**config.mk**
```make
export PLATFORM = ihp-sg13g2
export DESIGN_NAME = rpi_irq_sched
export DESIGN_NICKNAME = d
export VERILOG_FILES = /design/src/rtl/rpi_irq_pkg.sv /design/src/rtl/rpi_irq_sched_arb.sv /design/src/rtl/rpi_irq_sched.sv
export SDC_FILE = /design/constraint.sdc
export NUM_CORES = 1
export LEC_CHECK = 0
export ABC_AREA = 1
export BUFFER_PORTS_ARGS = -buffer_cell sg13g2_buf_4
export CAP_MARGIN = 20
export CORE_MARGIN = 20
export CORE_UTILIZATION = 60
export CTS_BUF_LIST = sg13g2_buf_4
export DETAILED_ROUTE_END_ITERATION = 6
export PLACE_DENSITY = 0.91
export REMOVE_ABC_BUFFERS = 1
export SLEW_MARGIN = 10
export SYNTH_ARGS = -nofsm -noshare
export SYNTH_HDL_FRONTEND = slang
export SYNTH_SLANG_ARGS = --single-unit
```
**constraint.sdc**
```tcl
create_clock -name clk_in -period 1.8 [get_ports clk_in]
set_input_delay 0.09 -clock clk_in [delete_from_list [all_inputs] [get_ports clk_in]]
set_output_delay 0.09 -clock clk_in [all_outputs]
set_load 0.1 [all_outputs]
```
**src/rtl/rpi_irq_pkg.sv**
```systemverilog
// rtl/rpi_irq_pkg.sv - shared types, defaults and derived timing constants for rpi_irq_sched
//
// Contents:
//   sched_state_t          scheduler state (idle, burst, gap)
//   DEF_*                  default parameter values
//   cyc_per_bit/word       derived timing helpers
//   burst_len              cycles per burst (L)
//   DEF_CYC_PER_BIT/WORD   derived constants at the default parameters
//   DEF_BURST_LEN          L at the default parameters

package rpi_irq_pkg;

    typedef enum logic [1:0] {
        ST_IDLE  = 2'd0,
        ST_BURST = 2'd1,
        ST_GAP   = 2'd2
    } sched_state_t;

    localparam int DEF_WORD_BITS   = 32;
    localparam int DEF_BURST_WORDS = 4;
    localparam int DEF_HALF_PERIOD = 16;
    localparam int DEF_LEVEL_W     = 8;
    localparam int DEF_GAP_CYCLES  = 64;

    // One RPi clock period (two half-periods) carries one bit.
    function automatic int cyc_per_bit(input int half_period);
        return 2 * half_period;
    endfunction

    function automatic int cyc_per_word(input int word_bits, input int half_period);
        return word_bits * cyc_per_bit(half_period);
    endfunction

    function automatic int burst_len(input int burst_words, input int word_bits,
                                     input int half_period);
        return burst_words * cyc_per_word(word_bits, half_period);
    endfunction

    localparam int DEF_CYC_PER_BIT  = cyc_per_bit(DEF_HALF_PERIOD);
    localparam int DEF_CYC_PER_WORD = cyc_per_word(DEF_WORD_BITS, DEF_HALF_PERIOD);
    localparam int DEF_BURST_LEN    = burst_len(DEF_BURST_WORDS, DEF_WORD_BITS, DEF_HALF_PERIOD);

endpackage

```
**src/rtl/rpi_irq_sched_arb.sv**
```systemverilog
// rtl/rpi_irq_sched_arb.sv - two-way round-robin arbiter (module rr_arb2)
//
// Ports:
//   clk_in         system clock
//   rst_n          synchronous active-low reset
//   i_req[1:0]     request per source
//   i_grant_en     commit the current grant into the last-grant register
//   o_grant_valid  at least one request present
//   o_grant_idx    index of the winning source

module rr_arb2 (
    input  logic       clk_in,
    input  logic       rst_n,
    input  logic [1:0] i_req,
    input  logic       i_grant_en,
    output logic       o_grant_valid,
    output logic       o_grant_idx
);

    // Resets to 1 so that source 0 wins the first tie.
    logic r_last;

    always_comb begin
        o_grant_valid = |i_req;
        if (i_req == 2'b11) begin
            o_grant_idx = ~r_last;
        end else begin
            o_grant_idx = i_req[1];
        end
    end

    always_ff @(posedge clk_in) begin
        if (!rst_n) begin
            r_last <= 1'b1;
        end else if (i_grant_en && o_grant_valid) begin
            r_last <= o_grant_idx;
        end
    end

endmodule

```
**src/rtl/rpi_irq_sched.sv**
```systemverilog
// rtl/rpi_irq_sched.sv - burst scheduler sharing the RPi interrupt/clock link between two sources
//
// Optional feature: define RPI_IRQ_SCHED_OVF_EN to add the sticky ovf[1:0] port and its logic.
//
// Ports:
//   clk_in            system clock (sole clock)
//   rst_n             synchronous active-low reset
//   ch0_level         source 0 FIFO fill level
//   ch1_level         source 1 FIFO fill level
//   abort_req         cut the current burst short
//   interrupt_enable  high for the whole burst, to the interrupt-clock generator
//   ch_sel            granted source, held through burst and gap
//   ch_pop[1:0]       one-cycle pop strobe per source at each word start
//   bit_idx           current serializer bit, MSB first
//   busy              high during burst or gap
//   aborted           one-cycle pulse when a burst is cut short
//   ovf[1:0]          sticky level-saturation flags (RPI_IRQ_SCHED_OVF_EN only)

module rpi_irq_sched
    import rpi_irq_pkg::*;
#(
    parameter int WORD_BITS   = DEF_WORD_BITS,
    parameter int BURST_WORDS = DEF_BURST_WORDS,
    parameter int HALF_PERIOD = DEF_HALF_PERIOD,
    parameter int LEVEL_W     = DEF_LEVEL_W,
    parameter int GAP_CYCLES  = DEF_GAP_CYCLES
) (
    input  logic                         clk_in,
    input  logic                         rst_n,
    input  logic [LEVEL_W-1:0]           ch0_level,
    input  logic [LEVEL_W-1:0]           ch1_level,
    input  logic                         abort_req,
    output logic                         interrupt_enable,
    output logic                         ch_sel,
    output logic [1:0]                   ch_pop,
    output logic [$clog2(WORD_BITS)-1:0] bit_idx,
    output logic                         busy,
    output logic                         aborted
`ifdef RPI_IRQ_SCHED_OVF_EN
    ,
    output logic [1:0]                   ovf
`endif
);

    localparam int CPB       = cyc_per_bit(HALF_PERIOD);
    localparam int BURST_LEN = burst_len(BURST_WORDS, WORD_BITS, HALF_PERIOD);
    localparam int CNT_W     = $clog2(BURST_LEN + 1);
    localparam int GAP_W     = $clog2(GAP_CYCLES + 1);
    localparam int BCYC_W    = $clog2(CPB);
    localparam int WORD_W    = $clog2(BURST_WORDS + 1);
    localparam int IDX_W     = $clog2(WORD_BITS);

    localparam logic [CNT_W-1:0]  BURST_LAST = CNT_W'(BURST_LEN - 1);
    localparam logic [GAP_W-1:0]  GAP_LAST   = GAP_W'(GAP_CYCLES - 1);
    localparam logic [BCYC_W-1:0] BCYC_LAST  = BCYC_W'(CPB - 1);
    localparam logic [WORD_W-1:0] WORD_LAST  = WORD_W'(BURST_WORDS - 1);
    localparam logic [IDX_W-1:0]  IDX_MAX    = IDX_W'(WORD_BITS - 1);

    sched_state_t        r_state;
    logic [CNT_W-1:0]    r_burst_cnt;
    logic [GAP_W-1:0]    r_gap_cnt;
    logic [BCYC_W-1:0]   r_bit_cyc;
    logic [WORD_W-1:0]   r_word_cnt;
    logic [IDX_W-1:0]    r_bit_idx;
    logic                r_ie;
    logic                r_sel;
    logic [1:0]          r_pop;
    logic                r_busy;
    logic                r_aborted;

    logic [1:0]          w_elig;
    logic                w_grant_valid;
    logic                w_grant_idx;
    logic                w_in_idle;
    logic                w_last_cycle;
    logic                w_bit_wrap;
    logic                w_word_wrap;

    assign w_in_idle    = (r_state == ST_IDLE);
    assign w_elig[0]    = (ch0_level >= LEVEL_W'(BURST_WORDS));
    assign w_elig[1]    = (ch1_level >= LEVEL_W'(BURST_WORDS));
    assign w_last_cycle = (r_burst_cnt == BURST_LAST);
    assign w_bit_wrap   = (r_bit_cyc == BCYC_LAST);
    assign w_word_wrap  = w_bit_wrap && (r_bit_idx == '0);

    // Levels only matter in IDLE; the last-grant register moves only on a real grant.
    rr_arb2 u_arb (
        .clk_in        (clk_in),
        .rst_n         (rst_n),
        .i_req         (w_elig),
        .i_grant_en    (w_in_idle),
        .o_grant_valid (w_grant_valid),
        .o_grant_idx   (w_grant_idx)
    );

    always_ff @(posedge clk_in) begin
        if (!rst_n) begin
            r_state     <= ST_IDLE;
            r_burst_cnt <= '0;
            r_gap_cnt   <= '0;
            r_bit_cyc   <= '0;
            r_word_cnt  <= '0;
            r_bit_idx   <= IDX_MAX;
            r_ie        <= 1'b0;
            r_sel       <= 1'b0;
            r_pop       <= 2'b00;
            r_busy      <= 1'b0;
            r_aborted   <= 1'b0;
        end else begin
            r_pop     <= 2'b00;
            r_aborted <= 1'b0;
            case (r_state)
                ST_IDLE: begin
                    if (w_grant_valid) begin
                        // First burst cycle already carries the word-0 pop.
                        r_state     <= ST_BURST;
                        r_ie        <= 1'b1;
                        r_busy      <= 1'b1;
                        r_sel       <= w_grant_idx;
                        r_pop       <= w_grant_idx ? 2'b10 : 2'b01;
                        r_burst_cnt <= '0;
                        r_bit_cyc   <= '0;
                        r_word_cnt  <= '0;
                        r_bit_idx   <= IDX_MAX;
                    end
                end
                ST_BURST: begin
                    if (w_last_cycle) begin
                        // Abort on the final cycle is just a normal completion.
                        r_state   <= ST_GAP;
                        r_ie      <= 1'b0;
                        r_gap_cnt <= '0;
                        r_bit_cyc <= '0;
                        r_bit_idx <= IDX_MAX;
                    end else if (abort_req) begin
                        r_state   <= ST_GAP;
                        r_ie      <= 1'b0;
                        r_gap_cnt <= '0;
                        r_aborted <= 1'b1;
                    end else begin
                        r_burst_cnt <= r_burst_cnt + 1'b1;
                        if (w_bit_wrap) begin
                            r_bit_cyc <= '0;
                            if (w_word_wrap) begin
                                r_bit_idx <= IDX_MAX;
                                if (r_word_cnt < WORD_LAST) begin
                                    r_word_cnt <= r_word_cnt + 1'b1;
                                    r_pop      <= r_sel ? 2'b10 : 2'b01;
                                end
                            end else begin
                                r_bit_idx <= r_bit_idx - 1'b1;
                            end
                        end else begin
                            r_bit_cyc <= r_bit_cyc + 1'b1;
                        end
                    end
                end
                ST_GAP: begin
                    if (r_gap_cnt == GAP_LAST) begin
                        r_state <= ST_IDLE;
                        r_busy  <= 1'b0;
                    end else begin
                        r_gap_cnt <= r_gap_cnt + 1'b1;
                    end
                end
                default: begin
                    r_state <= ST_IDLE;
                    r_ie    <= 1'b0;
                    r_busy  <= 1'b0;
                end
            endcase
        end
    end

    assign interrupt_enable = r_ie;
    assign ch_sel           = r_sel;
    assign ch_pop           = r_pop;
    assign bit_idx          = r_bit_idx;
    assign busy             = r_busy;
    assign aborted          = r_aborted;

`ifdef RPI_IRQ_SCHED_OVF_EN
    // A saturated level on a source that is not currently being drained is an overflow.
    logic [1:0] r_ovf;
    logic [1:0] w_full;
    logic [1:0] w_draining;

    assign w_full[0]     = (ch0_level == {LEVEL_W{1'b1}});
    assign w_full[1]     = (ch1_level == {LEVEL_W{1'b1}});
    assign w_draining[0] = (r_state == ST_BURST) && !r_sel;
    assign w_draining[1] = (r_state == ST_BURST) && r_sel;

    always_ff @(posedge clk_in) begin
        if (!rst_n) begin
            r_ovf <= 2'b00;
        end else begin
            r_ovf <= r_ovf | (w_full & ~w_draining);
        end
    end

    assign ovf = r_ovf;
`endif

endmodule
```
==> out/metrics.yaml, run 1 <==
outcome:
  status: "finished, final reports clean"
worst_setup_path:
  arrival_worst_endpoint_ns: 1.77
  cell_class_contributing_the_biggest_share_of_worst_path_delay: "simple AND/OR/NAND/NOR gates"
  critical_path.startpoint_type: "flop"
  end_kind: "flop"
  reg2reg_slack_ns: 0.14
  worstSetupStartpoint: "r_burst_cnt[0]"
  cp_num_buf_inv: 2
  timing.rr.start: "r_burst_cnt[0]"
  critical-path-slowest-cell: "sg13g2_dfrbpq_1"
  timing.setup.critical_path_class: "reg -> reg"
  timing.critical_path.cells: "nand3_1 -> nor3_2 -> nand4_1 -> nor3_2 -> nand4_1 -> buf_1 -> nand3_1 -> inv_1 -> nor2_1 -> nor3_2"
  crit_path_max_fanout: 5
  critical_path_required_ns: 1.91
  timing.critical_path.mode_cell: "sg13g2_nor3_2"
  critPathMaxStageDelay_ns: 0.23
layout:
  n_fill_cell: 295
  finish.net_count: 413
  antenna-diode-count: 0
  most_used_cells_in_the_layout_excluding_fill_and_tap_cells: "sg13g2_nand2_1, sg13g2_dfrbpq_1, sg13g2_tiehi"
  stdcell_area_sq_um: 5210
  proportion_of_layout_cells_with_a_drive_suffix_above_1_pct: 14.1
  final_cell_count_no_fill: 398
  layout-area-overhead-vs-synth_pct: 20.3
  ff_latch_area_sq_um: 2060
  multi_input_area_sq_um: 1970
  layout_commonest_cell: "sg13g2_nand2_1"
power:
  overall_power_of_the_completed_layout_mw: 2.25
  peakVddDrop_uv: 4410
  power.leakage_nw: 121
  powerDensity_nw_per_um2: 432
route:
  routedWlPerCell_um: 19.2
  drt-total-wl_mm: 7.63
  detail_route.first_pass.iterations: 4
  drt-initial-drc-count: 96
  route.detailed.vias_per_inst: 5.29
  drc: 0
  vias: 2106
  drt.antenna.violating_nets: 0
placement:
  io_buffer_count: 25
  pre_cts_ws_ns: 0.0538
  gp_congestion: 0.531
  placed_area_sq_um: 5030
  dpl.hpwl_mm: 6.16
  place_inst: 381
timing:
  setup_repair_after_global_routing_missed_its_margin: "true"
  timing.final.setup_violations: 0
  worst_slew_margin_rel_pct: 90.7
  timing.final.crit_period_ns: 1.66
  minimum_setup_slack_in_the_final_design_ns: 0.138
  number_of_max_fanout_violations_in_the_final_report: 0
  transition_time_of_the_tightest_slew_check_pin_ns: 0.233
  max_clock_freq_mhz: 602
  drv_slew: 0
  final_min_period_over_clock_period_pct: 92.3
  report.final.hold_viol_count: 0
  clk_skew_ns: 0.00584
clock_tree:
  clk-insertion-delay-late_ns: 0.23
  cts.clk_slew.worst_paths_ns: 0.04
  tritoncts.num_buffers: 9
  cts_hold_buf: 0
  cts-htree-levels: 3
  clock_tree.buffer_depth: 2
  clock_sink_count: 42
  ctsRootBufferMaster: "sg13g2_buf_4"
  tritoncts: "done"
synth:
  synth_cell_type_count: 26
  yosys_warnings: 1
  syn-mean-instance-area_sq_um: 14.3
  synthesis.area_sq_um: 4340
  synthesis.instances: 304
  ys_ff_latch: 42
  synth_seq_area_share_pct: 47.4
floorplanning:
  start_util_pct: 64.7
  width_of_the_die_um: 125
  core.rowCount: 21
  well_tap_count: 0
  core_area_sq_um: 6710
  floorplan.die_area_sq_um: 15600
  die_h_um: 125
  ioPinCount: 30
global_route:
  antenna_found_initial: 0
  global_route_wire_length_before_repair_mm: 12.5
  globalRoute.totalOverflow: 0
  largest_net_degree_at_the_start_of_global_routing: 9
  groute.usage.overall_pct: 6.97
  vias_in_the_first_global_route: 2123
hold_path:
  hold_path.class: "in -> reg"
  hold_start: "rst_n"
flow_run:
  cap_violations: 0
[metrics by stage]
step                util (%)  setup TNS [ns]  hold slack, ns
floorplan                  -               0           0.175
global placement        75.1               0           0.257
detailed placement      75.1               0           0.264
CTS                     77.5               0          0.0206
global route            77.8          -0.102         0.00842
finish                  77.8               0          0.0338
[per-layer routing]
layer	GRT usage, %	up-vias	wire length (um)
Metal1	-	1160	-
Metal2	19.1	892	4370
Metal3	9.91	50	2940
Metal4	0	4	285
Metal5	0	-	41
[repair_timing]
action | in CTS | in global routing
gates resized for setup | 0 | 1
setup endpoints to repair | 0 | 27
setup buffers | 0 | 2
[layout make-up]
class,count,area share [%]
clock buffer,9,2.51
clock inverter,6,0.626
inverter,32,3.38
multi-input combinational,219,37.8
sequential,42,39.5
tie,42,5.85
timing repair buffer,48,10.4
[registers in the layout, summed over array words and instances, names as in the netlist]
register          count
r_burst_cnt          13
r_gap_cnt             7
bit_idx               5
r_bit_cyc             5
r_word_cnt            3
ch_pop                2
r_state               2
aborted               1
busy                  1
ch_sel                1
interrupt_enable      1
u_arb.r_last          1
[worst reg2reg max path, stage by stage (launching register included)]
cell and delay [ns]:
sg13g2_dfrbpq_1 0.23, sg13g2_nand3_1 0.14, sg13g2_nor3_2 0.11, sg13g2_nand4_1 0.17, sg13g2_nor3_2 0.15, sg13g2_nand4_1 0.18
sg13g2_buf_1 0.16, sg13g2_nand3_1 0.13, sg13g2_inv_1 0.12, sg13g2_nor2_1 0.10, sg13g2_nor3_2 0.05
[path summary, 6_finish.rpt]
| check | to | cells after the start |
|---|---|---|
| worst max-delay path | r_burst_cnt[0] | 10 |
| worst min-delay path | r_bit_cyc[0] | 3 |
| worst max register to register | r_burst_cnt[0] | 10 |
| worst min register to register | r_word_cnt[2] | 2 |
[Yosys cell counts, drive strengths merged]
cell    instances  area, sq um
nand2b          7         63.5
buf            10          123
a21oi          25          232
inv            32          176
nand3          31          281
nor2b          15          140
and3            1         12.7
dfrbpq         42         2060
nand4           5         54.4
nand2          55          414
nor2           42          316
xor2            4         58.1
nor3           17          220
xnor2           3         43.5
o21ai          11         99.8
and2            1         9.07
or4             2         29.0
tiehi           1         7.26
[report_power, final]
part	total, mW	switching, mW	internal (mW)
Clock	0.407	0.213	0.194
Combinational	0.451	0.298	0.153
Sequential	1.40	0.0442	1.35
Total	2.25	0.555	1.70
[kinds of logic after synthesis]
| logic type | count (synthesis) | synth area share (%) |
|---|---|---|
| buf+inv | 42 | 6.90 |
| flops | 42 | 47.4 |
| xor+xnor | 7 | 2.34 |
| compound gates | 36 | 7.66 |
| other cells | 1 | 0.167 |
| simple gates | 176 | 35.5 |
Power figures use the tool's default switching activity.
==> run 2, diff against run 1 <==
==> constraint.sdc (replaced) <==
create_clock -name clk_in -period 1.8 [get_ports clk_in]
set_input_delay 0.36 -clock clk_in [delete_from_list [all_inputs] [get_ports clk_in]]
set_output_delay 0.36 -clock clk_in [all_outputs]
set_load 0.1 [all_outputs]
==> run 2 against run 1 <==
Effect of this change:
- non-clock buffer count is 3 higher
- first-iteration DRC count is 6.3% lower
- global-route usage is 0.19 points lower
- utilization is 0.19 points higher
- combinational power is 0.9% lower
- maximum frequency is 1.6% higher
- critical path type unchanged
- largest cell class unchanged
==> out/metrics.yaml, run 2 (synthesis gave the netlist of run 1 again) <==
timing:
  transition_time_of_the_tightest_slew_check_pin_ns: 0.233
  worst_slew_margin_rel_pct: 90.7
  clk_skew_ns: 0.00428
  timing.final.setup_violations: 0
  max_clock_freq_mhz: 611
  report.final.hold_viol_count: 0
  number_of_max_fanout_violations_in_the_final_report: 0
  fin_hold_ws_ns: 0.287
  drv_slew: 0
  final_min_period_over_clock_period_pct: 90.9
  timing.final.crit_period_ns: 1.64
clock_tree:
  clk-insertion-delay-late_ns: 0.23
  clock_tree.buffer_depth: 2
  clock_sink_count: 42
  ctsRootBufferMaster: "sg13g2_buf_4"
  cts.clk_slew.worst_paths_ns: 0.04
  cts_hold_buf: 0
  tritoncts.num_buffers: 9
  tritoncts: "done"
  cts-htree-levels: 3
worst_setup_path:
  critPathMaxStageDelay_ns: 0.23
  critical_path.startpoint_type: "flop"
  end_kind: "flop"
  critical_path_required_ns: 1.90
  crit_path_max_fanout: 6
  arrival_worst_endpoint_ns: 1.73
  timing.critical_path.cells: "nand3_1 -> nor3_2 -> nand4_1 -> nor3_2 -> nand4_1 -> buf_1 -> a21oi_2 -> buf_1 -> nor2_1 -> nor3_1"
  critical-path-slowest-cell: "sg13g2_dfrbpq_1"
  timing.setup.critical_path_class: "reg -> reg"
flow_run:
  cap_violations: 0
layout:
  layout_commonest_cell: "sg13g2_nand2_1"
  finish.net_count: 416
  layout-area-overhead-vs-synth_pct: 20.5
  most_used_cells_in_the_layout_excluding_fill_and_tap_cells: "sg13g2_nand2_1, sg13g2_dfrbpq_1, sg13g2_tiehi"
  proportion_of_layout_cells_with_a_drive_suffix_above_1_pct: 13.5
  largest_register_ff_count: 13
  antenna-diode-count: 0
  largest_register: "r_burst_cnt"
  biggestRegsByFlops: "r_burst_cnt x13, r_gap_cnt x7"
route:
  routed_wl_metal3_mm: 2.95
  drt-total-wl_mm: 7.24
  routedWlPerCell_um: 18.0
  highest-signal-layer: "Metal5"
  drt.antenna.violating_nets: 0
  route.detailed.vias_per_inst: 5.37
  vias: 2152
  detail_route.first_pass.iterations: 6
  detail_route.wirelength.metal2_mm: 4.02
  drc: 0
  wl_metal4_um: 236
  drt-initial-drc-count: 90
global_route:
  globalRoute.totalOverflow: 0
  vias_in_the_first_global_route: 2113
  global_route_wire_length_before_repair_mm: 12.2
  groute.usage.overall_pct: 6.78
  largest_net_degree_at_the_start_of_global_routing: 9
  antenna_found_initial: 0
placement:
  io_buffer_count: 25
  dpl.hpwl_mm: 5.72
  gp_congestion: 0.531
floorplanning:
  die_h_um: 125
  width_of_the_die_um: 125
  start_util_pct: 64.7
  ioPinCount: 30
  well_tap_count: 0
  core.rowCount: 21
  floorplan.die_area_sq_um: 15600
  core_area_sq_um: 6710
power:
  powerDensity_nw_per_um2: 430
  design_internal_power_mw: 1.70
  power.share.clock_pct: 18.0
  peakVddDrop_uv: 6380
  power.leakage_nw: 117
  overall_power_of_the_completed_layout_mw: 2.25
  power.share.combinational_pct: 19.9
  power.switching_uw: 550
  sequentialPowerShare_pct: 62.1
  swShare_pct: 24.5
hold_path:
  hold_path.class: "reg -> reg"
outcome:
  status: "finished, final reports clean"
run 2: cell count changes in the layout (fill, tap and decap cells not counted):
cell / before / now
sg13g2_buf_1: 20 / 25
sg13g2_buf_2: 2 / 1
sg13g2_buf_4: 35 / 34
run 2: routing by layer:
metal	vias up	GRT usage, %
Metal1	1169	-
Metal2	927	18.1
Metal3	53	9.98
Metal4	3	0.0900
Metal5	-	0
run 2: path summary, 6_finish.rpt:
check,cells past startpoint,end,slack [ns],startpoint
max,10,r_bit_cyc[2],0.16,r_burst_cnt[0]
min,2,r_word_cnt[2],0.29,r_word_cnt[2]
max reg2reg,10,r_bit_cyc[2],0.16,r_burst_cnt[0]
min reg2reg,2,r_word_cnt[2],0.29,r_word_cnt[2]
run 2: cell type report:
type / count / area (sq um)
Clock buffer: 9 / 131
Sequential cell: 42 / 2060
Multi-Input combinational cell: 219 / 1970
Tie cell: 42 / 305
Clock inverter: 6 / 32.7
Timing Repair Buffer: 51 / 553
Inverter: 32 / 176
Fill cell: 315 / 1480
run 2: per-stage QoR:
stage | utilization, % | setup TNS, ns | std cells | setup WS [ns] | cell area [sq um]
3_5_place_dp | 75.2 | 0 | 383 | 0.0654 | 5040
3_3_place_gp | 75.2 | 0 | 383 | 0.118 | 5040
5_1_grt | 77.9 | -0.0254 | 401 | -0.0155 | 5230
6_report | 77.9 | 0 | 401 | 0.165 | 5230
4_1_cts | 77.6 | 0 | 398 | 0.0534 | 5200
2_1_floorplan | - | 0 | 335 | 0.0667 | 4510
run 2: critical path, delay by kind of cell (launching register included):
family | cells | cell delay, ns
compound gates | 1 | 0.12
buf+inv | 2 | 0.30
flops | 1 | 0.23
simple gates | 7 | 0.87
run 2: repair_timing:
action                     in CTS  in global routing
setup buffers                   0                  3
setup endpoints to repair       0                 33
gates resized for setup         0                  1
run 2: power by group through the flow:
stage / Combinational [mW] / Sequential [mW] / Clock [mW]
3_5_place_dp: 0.443 / 1.41 / 0
5_1_grt: 0.487 / 1.40 / 0.456
6_report: 0.447 / 1.40 / 0.405
4_1_cts: 0.446 / 1.40 / 0.417
2_1_floorplan: 0.212 / 1.51 / 0
3_3_place_gp: 0.431 / 1.41 / 0
